<file path="src/rtl/control_sequencer_ls.sv">
// Hardwired control sequencer for the DataPath: instruction fetch (T0-T2),
// decode of IR[31:27] in T3, and execution of ld, ldi and st (T4-T7).
// Memory accesses are timed by an internal wait counter, so no handshake is needed.
//
// Ports:
//   clock, clear (sync active-high reset), start (leave IDLE)
//   IR         instruction register contents, opcode = IR[31:27]
//   PCout, Zlowout, MDRout, Rout, Cout, BAout   bus-drive enables
//   MARin, PCin, MDRin, IRin, Yin, ZLowIn, Rin  register load enables
//   IncPC, Read, Write, Gra, Grb, Grc           PC increment, memory strobes, reg select
//   opcode     ALU operation select
//   run        high in every state except IDLE and HALT
//   state_dbg  current state encoding
module control_sequencer_ls #(
  parameter int unsigned MEM_LAT = 1,
  parameter logic [4:0]  OP_LD   = 5'b00000,
  parameter logic [4:0]  OP_LDI  = 5'b00001,
  parameter logic [4:0]  OP_ST   = 5'b00010,
  parameter logic [4:0]  OP_HALT = 5'b11011,
  parameter logic [4:0]  ALU_ADD = 5'b00011
) (
  input  logic        clock,
  input  logic        clear,
  input  logic        start,
  input  logic [31:0] IR,
  output logic        PCout,
  output logic        Zlowout,
  output logic        MDRout,
  output logic        Rout,
  output logic        Cout,
  output logic        BAout,
  output logic        MARin,
  output logic        PCin,
  output logic        MDRin,
  output logic        IRin,
  output logic        Yin,
  output logic        ZLowIn,
  output logic        Rin,
  output logic        IncPC,
  output logic        Read,
  output logic        Write,
  output logic        Gra,
  output logic        Grb,
  output logic        Grc,
  output logic [4:0]  opcode,
  output logic        run,
  output logic [3:0]  state_dbg
);

  localparam int unsigned WAIT_W    = 4;
  localparam logic [WAIT_W-1:0] WAIT_INIT = WAIT_W'(MEM_LAT - 1);

  typedef enum logic [3:0] {
    S_IDLE = 4'd0,
    S_T0   = 4'd1,
    S_T1   = 4'd2,
    S_T2   = 4'd3,
    S_T3   = 4'd4,
    S_T4   = 4'd5,
    S_T5   = 4'd6,
    S_T6   = 4'd7,
    S_T7   = 4'd8,
    S_HALT = 4'd9
  } state_t;

  state_t            state_q, state_d;
  logic [WAIT_W-1:0] wait_q, wait_d;
  logic [4:0]        op_q, op_d;

  logic [4:0] ir_op;
  logic       ir_mem;
  logic       is_ld, is_ldi, is_st;
  logic       unused_ir;

  assign ir_op     = IR[31:27];
  assign ir_mem    = (ir_op == OP_LD) || (ir_op == OP_LDI) || (ir_op == OP_ST);
  assign unused_ir = ^IR[26:0];

  // Opcode captured when leaving T3 selects the execute path in T5-T7.
  assign is_ld  = (op_q == OP_LD);
  assign is_ldi = (op_q == OP_LDI);
  assign is_st  = (op_q == OP_ST);

  // State, wait counter and captured opcode registers.
  always_ff @(posedge clock) begin
    if (clear) begin
      state_q <= S_IDLE;
      wait_q  <= '0;
      op_q    <= '0;
    end else begin
      state_q <= state_d;
      wait_q  <= wait_d;
      op_q    <= op_d;
    end
  end

  // Next-state logic; the wait counter is loaded on entry to each memory access state.
  always_comb begin
    state_d = state_q;
    wait_d  = wait_q;
    op_d    = op_q;
    unique case (state_q)
      S_IDLE: if (start) state_d = S_T0;
      S_T0: begin
        state_d = S_T1;
        wait_d  = WAIT_INIT;
      end
      S_T1: begin
        if (wait_q == '0) state_d = S_T2;
        else              wait_d  = wait_q - WAIT_W'(1);
      end
      S_T2: state_d = S_T3;
      S_T3: begin
        op_d = ir_op;
        if (ir_mem)                state_d = S_T4;
        else if (ir_op == OP_HALT) state_d = S_HALT;
        else                       state_d = S_T0;
      end
      S_T4: state_d = S_T5;
      S_T5: begin
        if (is_ld) begin
          state_d = S_T6;
          wait_d  = WAIT_INIT;
        end else if (is_st) begin
          state_d = S_T6;
        end else begin
          state_d = S_T0;
        end
      end
      S_T6: begin
        if (is_ld) begin
          if (wait_q == '0) state_d = S_T7;
          else              wait_d  = wait_q - WAIT_W'(1);
        end else begin
          state_d = S_T7;
          wait_d  = WAIT_INIT;
        end
      end
      S_T7: begin
        if (is_st && (wait_q != '0)) wait_d  = wait_q - WAIT_W'(1);
        else                         state_d = S_T0;
      end
      S_HALT: state_d = S_HALT;
      default: state_d = S_IDLE;
    endcase
  end

  // Moore output decode; T3 looks at IR directly since it was loaded on entry to T3.
  always_comb begin
    PCout   = 1'b0;
    Zlowout = 1'b0;
    MDRout  = 1'b0;
    Rout    = 1'b0;
    Cout    = 1'b0;
    BAout   = 1'b0;
    MARin   = 1'b0;
    PCin    = 1'b0;
    MDRin   = 1'b0;
    IRin    = 1'b0;
    Yin     = 1'b0;
    ZLowIn  = 1'b0;
    Rin     = 1'b0;
    IncPC   = 1'b0;
    Read    = 1'b0;
    Write   = 1'b0;
    Gra     = 1'b0;
    Grb     = 1'b0;
    Grc     = 1'b0;
    opcode  = 5'd0;
    run     = (state_q != S_IDLE) && (state_q != S_HALT);
    unique case (state_q)
      S_T0: begin
        PCout  = 1'b1;
        MARin  = 1'b1;
        IncPC  = 1'b1;
        ZLowIn = 1'b1;
        opcode = ALU_ADD;
      end
      S_T1: begin
        Zlowout = 1'b1;
        PCin    = 1'b1;
        Read    = 1'b1;
        MDRin   = 1'b1;
      end
      S_T2: begin
        MDRout = 1'b1;
        IRin   = 1'b1;
      end
      S_T3: begin
        if (ir_mem) begin
          Grb   = 1'b1;
          BAout = 1'b1;
          Yin   = 1'b1;
        end
      end
      S_T4: begin
        Cout   = 1'b1;
        ZLowIn = 1'b1;
        opcode = ALU_ADD;
      end
      S_T5: begin
        Zlowout = 1'b1;
        if (is_ldi) begin
          Gra = 1'b1;
          Rin = 1'b1;
        end else begin
          MARin = 1'b1;
        end
      end
      S_T6: begin
        MDRin = 1'b1;
        if (is_ld) begin
          Read = 1'b1;
        end else begin
          Gra  = 1'b1;
          Rout = 1'b1;
        end
      end
      S_T7: begin
        if (is_ld) begin
          MDRout = 1'b1;
          Gra    = 1'b1;
          Rin    = 1'b1;
        end else begin
          Write = 1'b1;
        end
      end
      default: ;
    endcase
  end

  assign state_dbg = state_q;

endmodule

</file>
<file path="config.mk">
export PLATFORM = asap7
export DESIGN_NAME = control_sequencer_ls
export DESIGN_NICKNAME = d
export VERILOG_FILES = /design/src/rtl/control_sequencer_ls.sv
export SDC_FILE = /design/constraint.sdc
export NUM_CORES = 1
export LEC_CHECK = 0
export BUFFER_PORTS_ARGS = -buffer_cell BUFx2_ASAP7_75t_R
export CORE_ASPECT_RATIO = 0.8
export CORE_MARGIN = 2.5
export CORE_UTILIZATION = 25
export CORNER = TC
export CTS_CLUSTER_DIAMETER = 30
export DETAILED_ROUTE_END_ITERATION = 6
export PLACE_DENSITY = 0.55
export SLEW_MARGIN = 20
export SYNTH_ARGS = -nofsm -noshare
export SYNTH_HDL_FRONTEND = slang
export SYNTH_SLANG_ARGS = --single-unit
</file>
<file path="constraint.sdc">
# times in ps, capacitances in fF
create_clock -name clock -period 557 [get_ports clock]
set_input_delay 167.1 -clock clock [delete_from_list [all_inputs] [get_ports clock]]
set_output_delay 167.1 -clock clock [all_outputs]
set_load 2 [all_outputs]
</file>
**Yosys cells after proc, flatten, opt, wreduce, memory -nomap -nowiden**

Index checks and enable logic that the tools add are counted.

- Flip-flop bits (word level): 13
- Latch bits: 0
- RAM bits: 0
- Memory bits (read-only): 0
- Input bits: 35
- Output and inout port bits: 29
- Logic and storage cells: 77
- Memories kept: 0

- Add/subtract/negate cells: 1
- Multiply operators: 0
- Div/mod/pow operators: 0
- $lt $le $gt $ge: 0
- Equality and inequality tests: 21
- Shift operators: 0
- Mux-type cells: 36
- Bitwise gates (word level): 0
- Reduce and logical (&&, ||, !) cells: 16

Operators by type and width:

| operator | number |
|---|---|
| 4-bit two-way mux | 11 |
| 4-bit case mux with 10 select lines | 1 |
| 4-bit case mux with 5 select lines | 1 |
| 4-bit by 3-bit == test with 1-bit output (second input constant) | 4 |
| 1-bit two-way mux | 15 |
| 5-bit by 1-bit == test with 1-bit output (second input constant) | 2 |
| 5-bit by 2-bit == test with 1-bit output (second input constant) | 2 |
| 5-bit zero test | 2 |
| 2-bit inequality test (second input constant) | 5 |
| 4-bit by 2-bit == test with 1-bit output (second input constant) | 2 |
| 4-bit == test (second input constant) | 2 |
| 4-bit zero test | 2 |
| 1-bit case mux with 2 select lines | 4 |
| 4-bit nonzero test | 2 |
| 3-bit two-way mux | 2 |
| 2-bit OR reduction | 3 |
| 5-bit == test (second input constant) | 1 |
| 5-bit nonzero test | 1 |
| 4-bit by 1-bit == test with 1-bit output (second input constant) | 1 |
| 4-bit inequality test (second input constant) | 1 |
| 4-bit AND reduction | 1 |
| 4-bit by 1-bit subtractor with 4-bit output (second input constant) | 1 |
| 3-bit inequality test (second input constant) | 1 |
| 1-bit case mux with 3 select lines | 1 |
| other kinds (4) | 6 |

**Logic depth before layout (Yosys ltp)**

Gate-level depths: netlist (run 1).

- Depth after elaboration: 5
- Gate-level depth with buffers: 6
- Mapped depth without buffers: 5

**Worst setup path after synthesis (run 1)**

Ideal clock, no wire load.

- Kind: in2out
- Start: in IR[28]
- End: out Grb
- Arrival: 273.7 ps
- Required time: 389.9 ps
- Setup slack: 116.2 ps
- Stages: 4
- Path buffers: 1
- Path through: AND2x2 -> OR5x1 -> INVx2 -> BUFx2

- Word-level cells in the longest chain between the ends: 5
- Elaborated cells between the ends (all ways): 7
- Classes of those cells: 2 x eq/ne; 2 x mux; 3 x reduce/logical

Ends and longest elaborated chain:

| element | RTL line | text |
|---|---|---|
| from (decl) | 25 | `input logic [31:0] IR,` |
| 5-bit by 1-bit == test with 1-bit output / 5-bit zero test (equally long branches) | 76 | `assign ir_mem = (ir_op == OP_LD) \|\| (ir_op == OP_LDI) \|\| (ir_op == OP_ST);` |
| 1-bit logical OR | 76 |  |
| 1-bit logical OR * | 76 |  |
| 1-bit two-way mux * (2 in series) | - |  |
| to (decl) | 43 | `output logic Grb,` |

Every way passes the cells marked *; elsewhere a longest branch is shown, timed or not.

**Worst setup path in the final report (run 1)**

- Start: reg state_q[1], in the netlist state_dbg[1]
- End: out Yin

- Word-level cells in the longest chain between the ends: 2

Ends and longest elaborated chain:

| element | RTL line | text |
|---|---|---|
| from (decl) | 66 | `state_t state_q, state_d;` |
| from (signal assigned) | 91 | `state_q <= state_d;` |
| 4-bit by 3-bit == test with 1-bit output | 171 | `unique case (state_q)` |
| 1-bit two-way mux | 171 |  |
| to (decl) | 36 | `output logic Yin,` |

No other way between the ends.

==> results of run 1 <==
-- flip-flops by register name (all words and copies together), names as in the netlist --
signal and flops:
op_q 5, state_dbg 4, wait_q 4
-- critical path: cells and delay by family (launching register included) --
kind          cells  cell delay, ps
buf+inv           3              71
flops             1              53
simple gates      3             149
-- stage by stage --
stage | area, µm² | utilization
floorplan | 15.3 | -
global placement | 17.9 | 0.306
detailed placement | 17.9 | 0.306
CTS | 18.3 | 0.314
global route | 18.3 | 0.314
finish | 18.3 | 0.314
-- worst paths after layout --
| kind | start | end | slack, ps | depth (start not counted) |
|---|---|---|---|---|
| hold reg to reg | wait_q[2] | wait_q[2] | 77 | 2 |
| hold / removal | wait_q[2] | wait_q[2] | 77 | 2 |
| setup reg to reg | state_dbg[1] | state_dbg[2] | 264 | 6 |
| setup / recovery | state_dbg[1] | Yin | 70 | 6 |
-- cells in the mapped netlist, types with 2 or more instances --
cell / count
OA21x2: 3
OA211x2: 6
DFFHQNx1: 13
AND5x1: 2
INVx2: 2
AO32x1: 3
BUFx3: 2
AND2x2: 10
BUFx2: 12
OR2x2: 3
AND3x1: 8
OR5x1: 3
INVx1: 13
AO33x2: 2
NOR2x1: 4
NAND2x1: 12
AO21x1: 8
AO22x1: 2
AND4x1: 5
OR3x1: 5
-- report_power, final --
group	internal (µW)	switching, µW	leakage (µW)
Combinational	32.9	39.0	0.0139
Sequential	32.1	1.98	0.00287
Clock	13.0	10.0	0.000512
Total	78.0	51.0	0.0173
-- cells by family (layout without fill, tap and decap cells) --
family / Yosys count / after routing / share of synthesized area
DFF: 13 / 13 / 0.250
buffers and inverters: 33 / 56 / 0.156
other: 1 / 4 / 0.00289
xor gates and xnor gates: 1 / 1 / 0.0106
and+or+nand+nor: 57 / 57 / 0.360
AOI/OAI and AO/OA: 28 / 28 / 0.220
-- cell type report --
| type | count | share of cell area |
|---|---|---|
| clock buffer | 4 | 0.0231 |
| inverter | 17 | 0.0494 |
| multi-input combinational | 86 | 0.489 |
| sequential | 13 | 0.207 |
| tap | 50 | 0.0797 |
| tie | 4 | 0.00957 |
| timing repair buffer | 35 | 0.142 |
-- layer usage --
metal / wire length (µm) / part of all wire / track usage / vias up
M1: - / - / - / 508
M2: 181 / 0.46 / 0.0679 / 644
M3: 164 / 0.41 / 0.0483 / 75
M4: 32 / 0.081 / 0.0144 / 23
M5: 17 / 0.043 / 0.0107 / 0
M6: 0 / 0 / 0 / 0
M7: 0 / 0 / 0 / -
==> metrics.cfg, run 1 <==
[setup_path]
cp-start-kind=flop
critPathArrivalTime_ps=320
cp_slowest_cell=OR3x1
cp-end-kind=output port
crit_type=flop to output port
cp.required_ps=390
cp_cell_sequence=BUFx3, NAND2x1, OR3x1, OR5x1, INVx2, BUFx2
path_max_fanout=12
worst_path_largest_cell_delay_ps=66

[hold_path]
min_path_type=flop to flop

[global_route]
grt-ovfl-total=0
grt_pass1_vias=1111
grt_pass1_wl_um=595
gr-usage-all-layers=0.0289
grt_max_degree=15

[cells_and_area]
areaGrowthSynthToFinish_pct=20.8
drive_above_1_share=0.453
final_cell_mix=35 x BUFx2, 13 x INVx1, 13 x DFFHQNx1
finalNonFillerCells=209
diodes=0
register_area_um2=3.79
fin_nets=195
nFillCells=284
layout_commonest_cell=BUFx2
multi_input_area_um2=8.94

[timing]
setup_viol=0
period_needed_ps=487
max_freq_ghz=2.05
finalClockSkew_ps=3.15
setup_ws_ps=70.3
rsz0062_at_grt=false
hold_violations=0
tns_ps=0
slew_violations=0
whs_ps=77.4
period_share=0.874
max_slew_margin=0.693
tightest_slew_ps=98.3

[yosys]
postSynthAreaPerCell_um2=0.114
async_flop_share=0
yosys_register_bits=13
synthTopCellsByArea=DFFHQNx1 25%, NAND2x1 6.9%, AND2x2 5.8%, BUFx2 5.8%, AND3x1 4.6%
ys_warn_count=1
synthesis.area_um2=15.1
synth_largest_area_cell=DFFHQNx1
yosysTopAreaCellShare=0.250
synth_cells=133
ys_seq_area_frac=0.250
yosysUniqueCellTypes=35
synth_flop_cell=DFFHQNx1

[die]
start_util=0.259
pin_count=64
fp.dieH_um=12.0
core_area_um2=58.3
die_area_um2=164
die_w_um=13.7
rows=25

[route]
wl_um=397
vias=1250
firstDrtPassIters=3
antenna_left=0
drc_errors=0
avgRoutedWirePerCell_um=1.90
drt_iter0_markers=71
via_per_inst=5.98

[placed_design]
dp_hpwl_um=325
port_buffers=32
post-place-cells=205
routabilityCongestion=0.556
dp_slack_ps=94.1

[pwr]
p_total_uw=129
pwr_density_cell_nw_per_um2=7060
power.leakage_uw=0.0173
vdd_drop_max_uv=1010

[cts]
clk_latency_ps=43
cts.path.max_buffers=2
hold_buffers=0
cts.sinks=13
cts_resized=0
post-cts-setup-buffers=0
clk_pin_slew_ps=26
htree_levels=1
numCtsBuffers=3
tritoncts=built
clock-root-buffer=BUFx2

[flow_run]
maxCapViolations=0

[run_status]
status=completed

Power figures use the tool's default switching activity.
==> inputs of run 2 (changes only) <==
--- a/config.mk
+++ b/config.mk
@@ -8,11 +8,11 @@
 export BUFFER_PORTS_ARGS = -buffer_cell BUFx2_ASAP7_75t_R
 export CORE_ASPECT_RATIO = 0.8
 export CORE_MARGIN = 2.5
-export CORE_UTILIZATION = 25
+export CORE_UTILIZATION = 50
 export CORNER = TC
 export CTS_CLUSTER_DIAMETER = 30
 export DETAILED_ROUTE_END_ITERATION = 6
-export PLACE_DENSITY = 0.55
+export PLACE_DENSITY = 0.87
 export SLEW_MARGIN = 20
 export SYNTH_ARGS = -nofsm -noshare
 export SYNTH_HDL_FRONTEND = slang
==> metrics.cfg, run 2 (synthesized netlist as in run 1, its figures left out) <==
[setup_path]
cp.required_ps=390
path_max_fanout=12
critPathArrivalTime_ps=316
cp-start-kind=flop
cp-end-kind=output port
crit_type=flop to output port

[timing]
setup_ws_ps=73.7
rsz0062_at_grt=false
max_freq_ghz=2.07
finalClockSkew_ps=3.68
max_slew_margin=0.691
tns_ps=0
hold_violations=0
tightest_slew_ps=98.8
slew_violations=0
period_share=0.868
period_needed_ps=483
setup_viol=0

[cts]
clk_latency_ps=43
cts.path.max_buffers=2
clock-root-buffer=BUFx2
cts.sinks=13
htree_levels=1
tritoncts=built
numCtsBuffers=3
cts_resized=0
hold_buffers=0
clk_pin_slew_ps=26
post-cts-setup-buffers=0

[placed_design]
dp_hpwl_um=305
post-place-cells=189
routabilityCongestion=0.484
port_buffers=32
dp_slack_ps=97.1

[route]
dr_wl_m4_um=48
vias=1278
firstDrtPassIters=4
wl_m3_um=169
wl_um=365
avgRoutedWirePerCell_um=1.89
via_per_inst=6.62
wirelength_m2_um=132
antenna_left=0
drc_errors=0
drt_iter0_markers=41

[global_route]
grt-busiest-layer=M2
grt_util_m2=0.0821
grt_pass1_wl_um=581
grt_max_degree=15
grtUsagem3=0.0763
grt_pass1_vias=1229
gr-usage-all-layers=0.0405
use_m4=0.0281
grt-ovfl-total=0

[cells_and_area]
largest-register=op_q
fin_nets=195
largest_reg_flops=5
finalNonFillerCells=193
layout_commonest_cell=BUFx2
diodes=0
areaGrowthSynthToFinish_pct=16.9
drive_above_1_share=0.453
final_cell_mix=36 x BUFx2, 13 x INVx1, 13 x DFFHQNx1

[run_status]
status=completed

[die]
fp.dieH_um=9.92
start_util=0.540
pin_count=64
rows=17
core_area_um2=28.0
die_w_um=11.2
die_area_um2=111

[pwr]
vdd_drop_max_uv=1250
pwr_density_cell_nw_per_um2=6920
power.leakage_uw=0.0171

[flow_run]
maxCapViolations=0

[hold_path]
min_path_type=flop to flop

## run 2: cell count changes in the layout (fill, tap and decap cells not counted)
| cell | delta |
|---|---|
| BUFx2 | +1 |
| BUFx10 | -1 |
## run 2: worst paths after layout
path	startpoint	endpoint	slack [ps]	cells after the start
setup reg to reg	state_dbg[2]	wait_q[1]	268	5
hold reg to reg	wait_q[2]	wait_q[2]	79	2
setup / recovery	state_dbg[1]	Grb	74	6
hold / removal	wait_q[2]	wait_q[2]	79	2
## run 2: area by class of cell
class | count | area, µm²
Tie cell | 4 | 0.175
Clock buffer | 4 | 0.292
Multi-Input combinational cell | 86 | 8.94
Inverter | 17 | 0.904
Tap cell | 34 | 0.991
Timing Repair Buffer | 35 | 2.60
Sequential cell | 13 | 3.79
Fill cell | 163 | 10.3
## run 2: stage by stage
step	utilization	hold WS, ps	total power [µW]	cell area [µm²]
floorplan	-	75.6	94.2	15.3
global placement	0.621	77.6	106	17.4
detailed placement	0.621	79.1	107	17.4
CTS	0.631	78.9	123	17.7
global route	0.631	82.0	127	17.7
finish	0.631	79.0	122	17.7
## run 2: where the power goes
| part | switching [µW] | internal, µW |
|---|---|---|
| registers | 1.92 | 32.1 |
| clock network | 9.44 | 7.30 |
| logic | 38.8 | 32.9 |
## run 2: per-layer routing
layer  vias to the layer above  part of all wire
M7                           -                 0
M6                           0                 0
M5                           0             0.041
M4                          21              0.13
M3                          98              0.46
M2                         651              0.36
M1                         508                 -
## run 2: critical path, cell delays in order (launching register included)
cell and delay, ps:
DFFHQNx1 54, BUFx3 33, NAND2x1 21, OR3x1 65
OR5x1 60, INVx2 15, BUFx2 23
==> inputs of run 3 (changes only) <==
--- a/config.mk
+++ b/config.mk
@@ -5,10 +5,11 @@
 export SDC_FILE = /design/constraint.sdc
 export NUM_CORES = 1
 export LEC_CHECK = 0
+export ABC_AREA = 1
 export BUFFER_PORTS_ARGS = -buffer_cell BUFx2_ASAP7_75t_R
 export CORE_ASPECT_RATIO = 0.8
 export CORE_MARGIN = 2.5
-export CORE_UTILIZATION = 50
+export CORE_UTILIZATION = 52
 export CORNER = TC
 export CTS_CLUSTER_DIAMETER = 30
 export DETAILED_ROUTE_END_ITERATION = 6
==> constraint.sdc (replaced) <==
# times in ps, capacitances in fF
create_clock -name clock -period 557 [get_ports clock]
set_input_delay 111.4 -clock clock [delete_from_list [all_inputs] [get_ports clock]]
set_output_delay 111.4 -clock clock [all_outputs]
set_load 2 [all_outputs]
==> metrics.cfg, run 3 <==
[placed_design]
dp_hpwl_um=350
dp_slack_ps=179
routabilityCongestion=0.494
post-place-cells=216
place_area_um2=20.0
port_buffers=32

[yosys]
synthAdderAreaFrac=0
synth_comb_area_leader=simple AND/OR/NAND/NOR gates
synthesis.area_um2=17.5
yosysTopAreaCellShare=0.217
yosysMostFrequentCell=INVx1
synth_largest_area_cell=DFFHQNx1
synth_compound_area_frac=0.218
yosys.area_share.simple=0.400
yosys_register_bits=13
yosysUniqueCellTypes=25
synth.cells.most_frequent=20 x INVx1, 19 x NAND2x1, 16 x NOR2x1
postSynthAreaPerCell_um2=0.111
synth_cells=157
synth-xor-area-share=0.0275
ys_seq_area_frac=0.217
ys_warn_count=1
async_flop_share=0
synth_flop_cell=DFFHQNx1
synthTopCellsByArea=DFFHQNx1 22%, NAND2x1 9.5%, AOI21x1 8.0%, NOR2x1 8.0%, OA21x2 5.3%

[setup_path]
cp_cell_sequence=NAND2x1, NOR2x1, INVx1, NOR2x1, AO21x1, AO21x1, BUFx2
rr_worst_depth=7
path_delay_family=flip-flops
cp_slowest_cell=DFFHQNx1
cp.depth=7
cp-start-kind=flop
path_max_fanout=6
cp-end-kind=output port
critPathArrivalTime_ps=318
crit_buf_inv=2
worst_path_largest_cell_delay_ps=89
cp.required_ps=446
crit_type=flop to output port

[timing]
period_needed_ps=429
tightest_slew_ps=94.4
max_slew_margin=0.705
period_share=0.771
whs_ps=62.2
finalClockSkew_ps=3.42
rsz0062_at_grt=false
max_freq_ghz=2.33
tns_ps=0
hold_violations=0
slew_violations=0
setup_ws_ps=128
setup_viol=0

[global_route]
grt_max_degree=10
grt_pass1_vias=1277
gr-usage-all-layers=0.0416
grt_pass1_wl_um=620
grt-ovfl-total=0

[cells_and_area]
final_cell_mix=35 x BUFx2, 20 x INVx1, 19 x NAND2x1
largest_reg_flops=5
areaGrowthSynthToFinish_pct=16.7
finalNonFillerCells=220
largest-register=op_q
layout_commonest_cell=BUFx2
stdcell_area_um2=20.4
fin_nets=220
diodes=0
drive_above_1_share=0.391

[cts]
clk_latency_ps=44
tritoncts=built
hold_buffers=0
cts.sinks=13
htree_levels=1
post-cts-setup-buffers=0
cts_resized=0
clk_pin_slew_ps=27
cts.path.max_buffers=2
numCtsBuffers=3
clock-root-buffer=BUFx2

[die]
fp.dieH_um=10.2
die_w_um=11.5
start_util=0.560
core_area_um2=31.2
die_area_um2=117
rows=18
pin_count=64

[pwr]
pwr_density_cell_nw_per_um2=10900
switching_share=0.500
clockPowerShare=0.103
internal-power_uw=111
switchingPower_uw=111
vdd_drop_max_uv=2280
power.leakage_uw=0.0196
pwr-share-comb=0.672
p_seq_frac=0.225

[route]
dr_wl_m4_um=55
drc_errors=0
antenna_left=0
drt_iter0_markers=0
vias=1362
wl_um=394
via_per_inst=6.19
wl_m3_um=198
avgRoutedWirePerCell_um=1.79
wirelength_m2_um=122
firstDrtPassIters=1

[run_status]
status=completed

[hold_path]
min_path_type=flop to flop
hold_depth=1

[flow_run]
maxCapViolations=0

## run 3: through the flow
stage,util,power (µW)
2_1_floorplan,-,177
3_3_place_gp,0.640,199
3_5_place_dp,0.640,202
4_1_cts,0.653,224
5_1_grt,0.653,231
6_report,0.653,222
## run 3: layout make-up
type	instances	area, µm²
Fill cell	153	10.8
Timing Repair Buffer	32	2.33
Tie cell	4	0.175
Multi-Input combinational cell	105	11.3
Clock buffer	4	0.423
Inverter	26	1.34
Sequential cell	13	3.79
Tap cell	36	1.05
## run 3: logic make-up after synthesis
logic type             count (synthesis)
AND/OR/NAND/NOR                       66
buffers and inverters                 38
AO/OA/AOI/OAI                         36
flip-flops                            13
other                                  1
XOR/XNOR                               3
## run 3: power by group through the flow
| stage | combinational, µW | sequential [µW] | clock (µW) |
|---|---|---|---|
| floorplan | 132 | 44.8 | 0 |
| global placement | 148 | 51.0 | 0 |
| detailed placement | 151 | 51.3 | 0 |
| CTS | 151 | 49.9 | 23.1 |
| global route | 157 | 50.6 | 24.0 |
| finish | 149 | 50.1 | 23.0 |
## run 3: final timing paths
kind                      from      endpoint  slack [ps]
setup reg to reg  state_dbg[0]  state_dbg[3]         265
hold / removal         op_q[2]       op_q[2]          62
setup / recovery  state_dbg[0]           Gra         128
hold reg to reg        op_q[2]       op_q[2]          62
## run 3: routing by layer
layer / global-route usage / part of all wire / vias up
M5: 0.00941 / 0.043 / 0
M4: 0.0313 / 0.14 / 27
M6: 0 / 0 / 0
M7: 0 / 0 / -
M3: 0.0897 / 0.50 / 95
M1: - / - / 533
M2: 0.0714 / 0.31 / 707
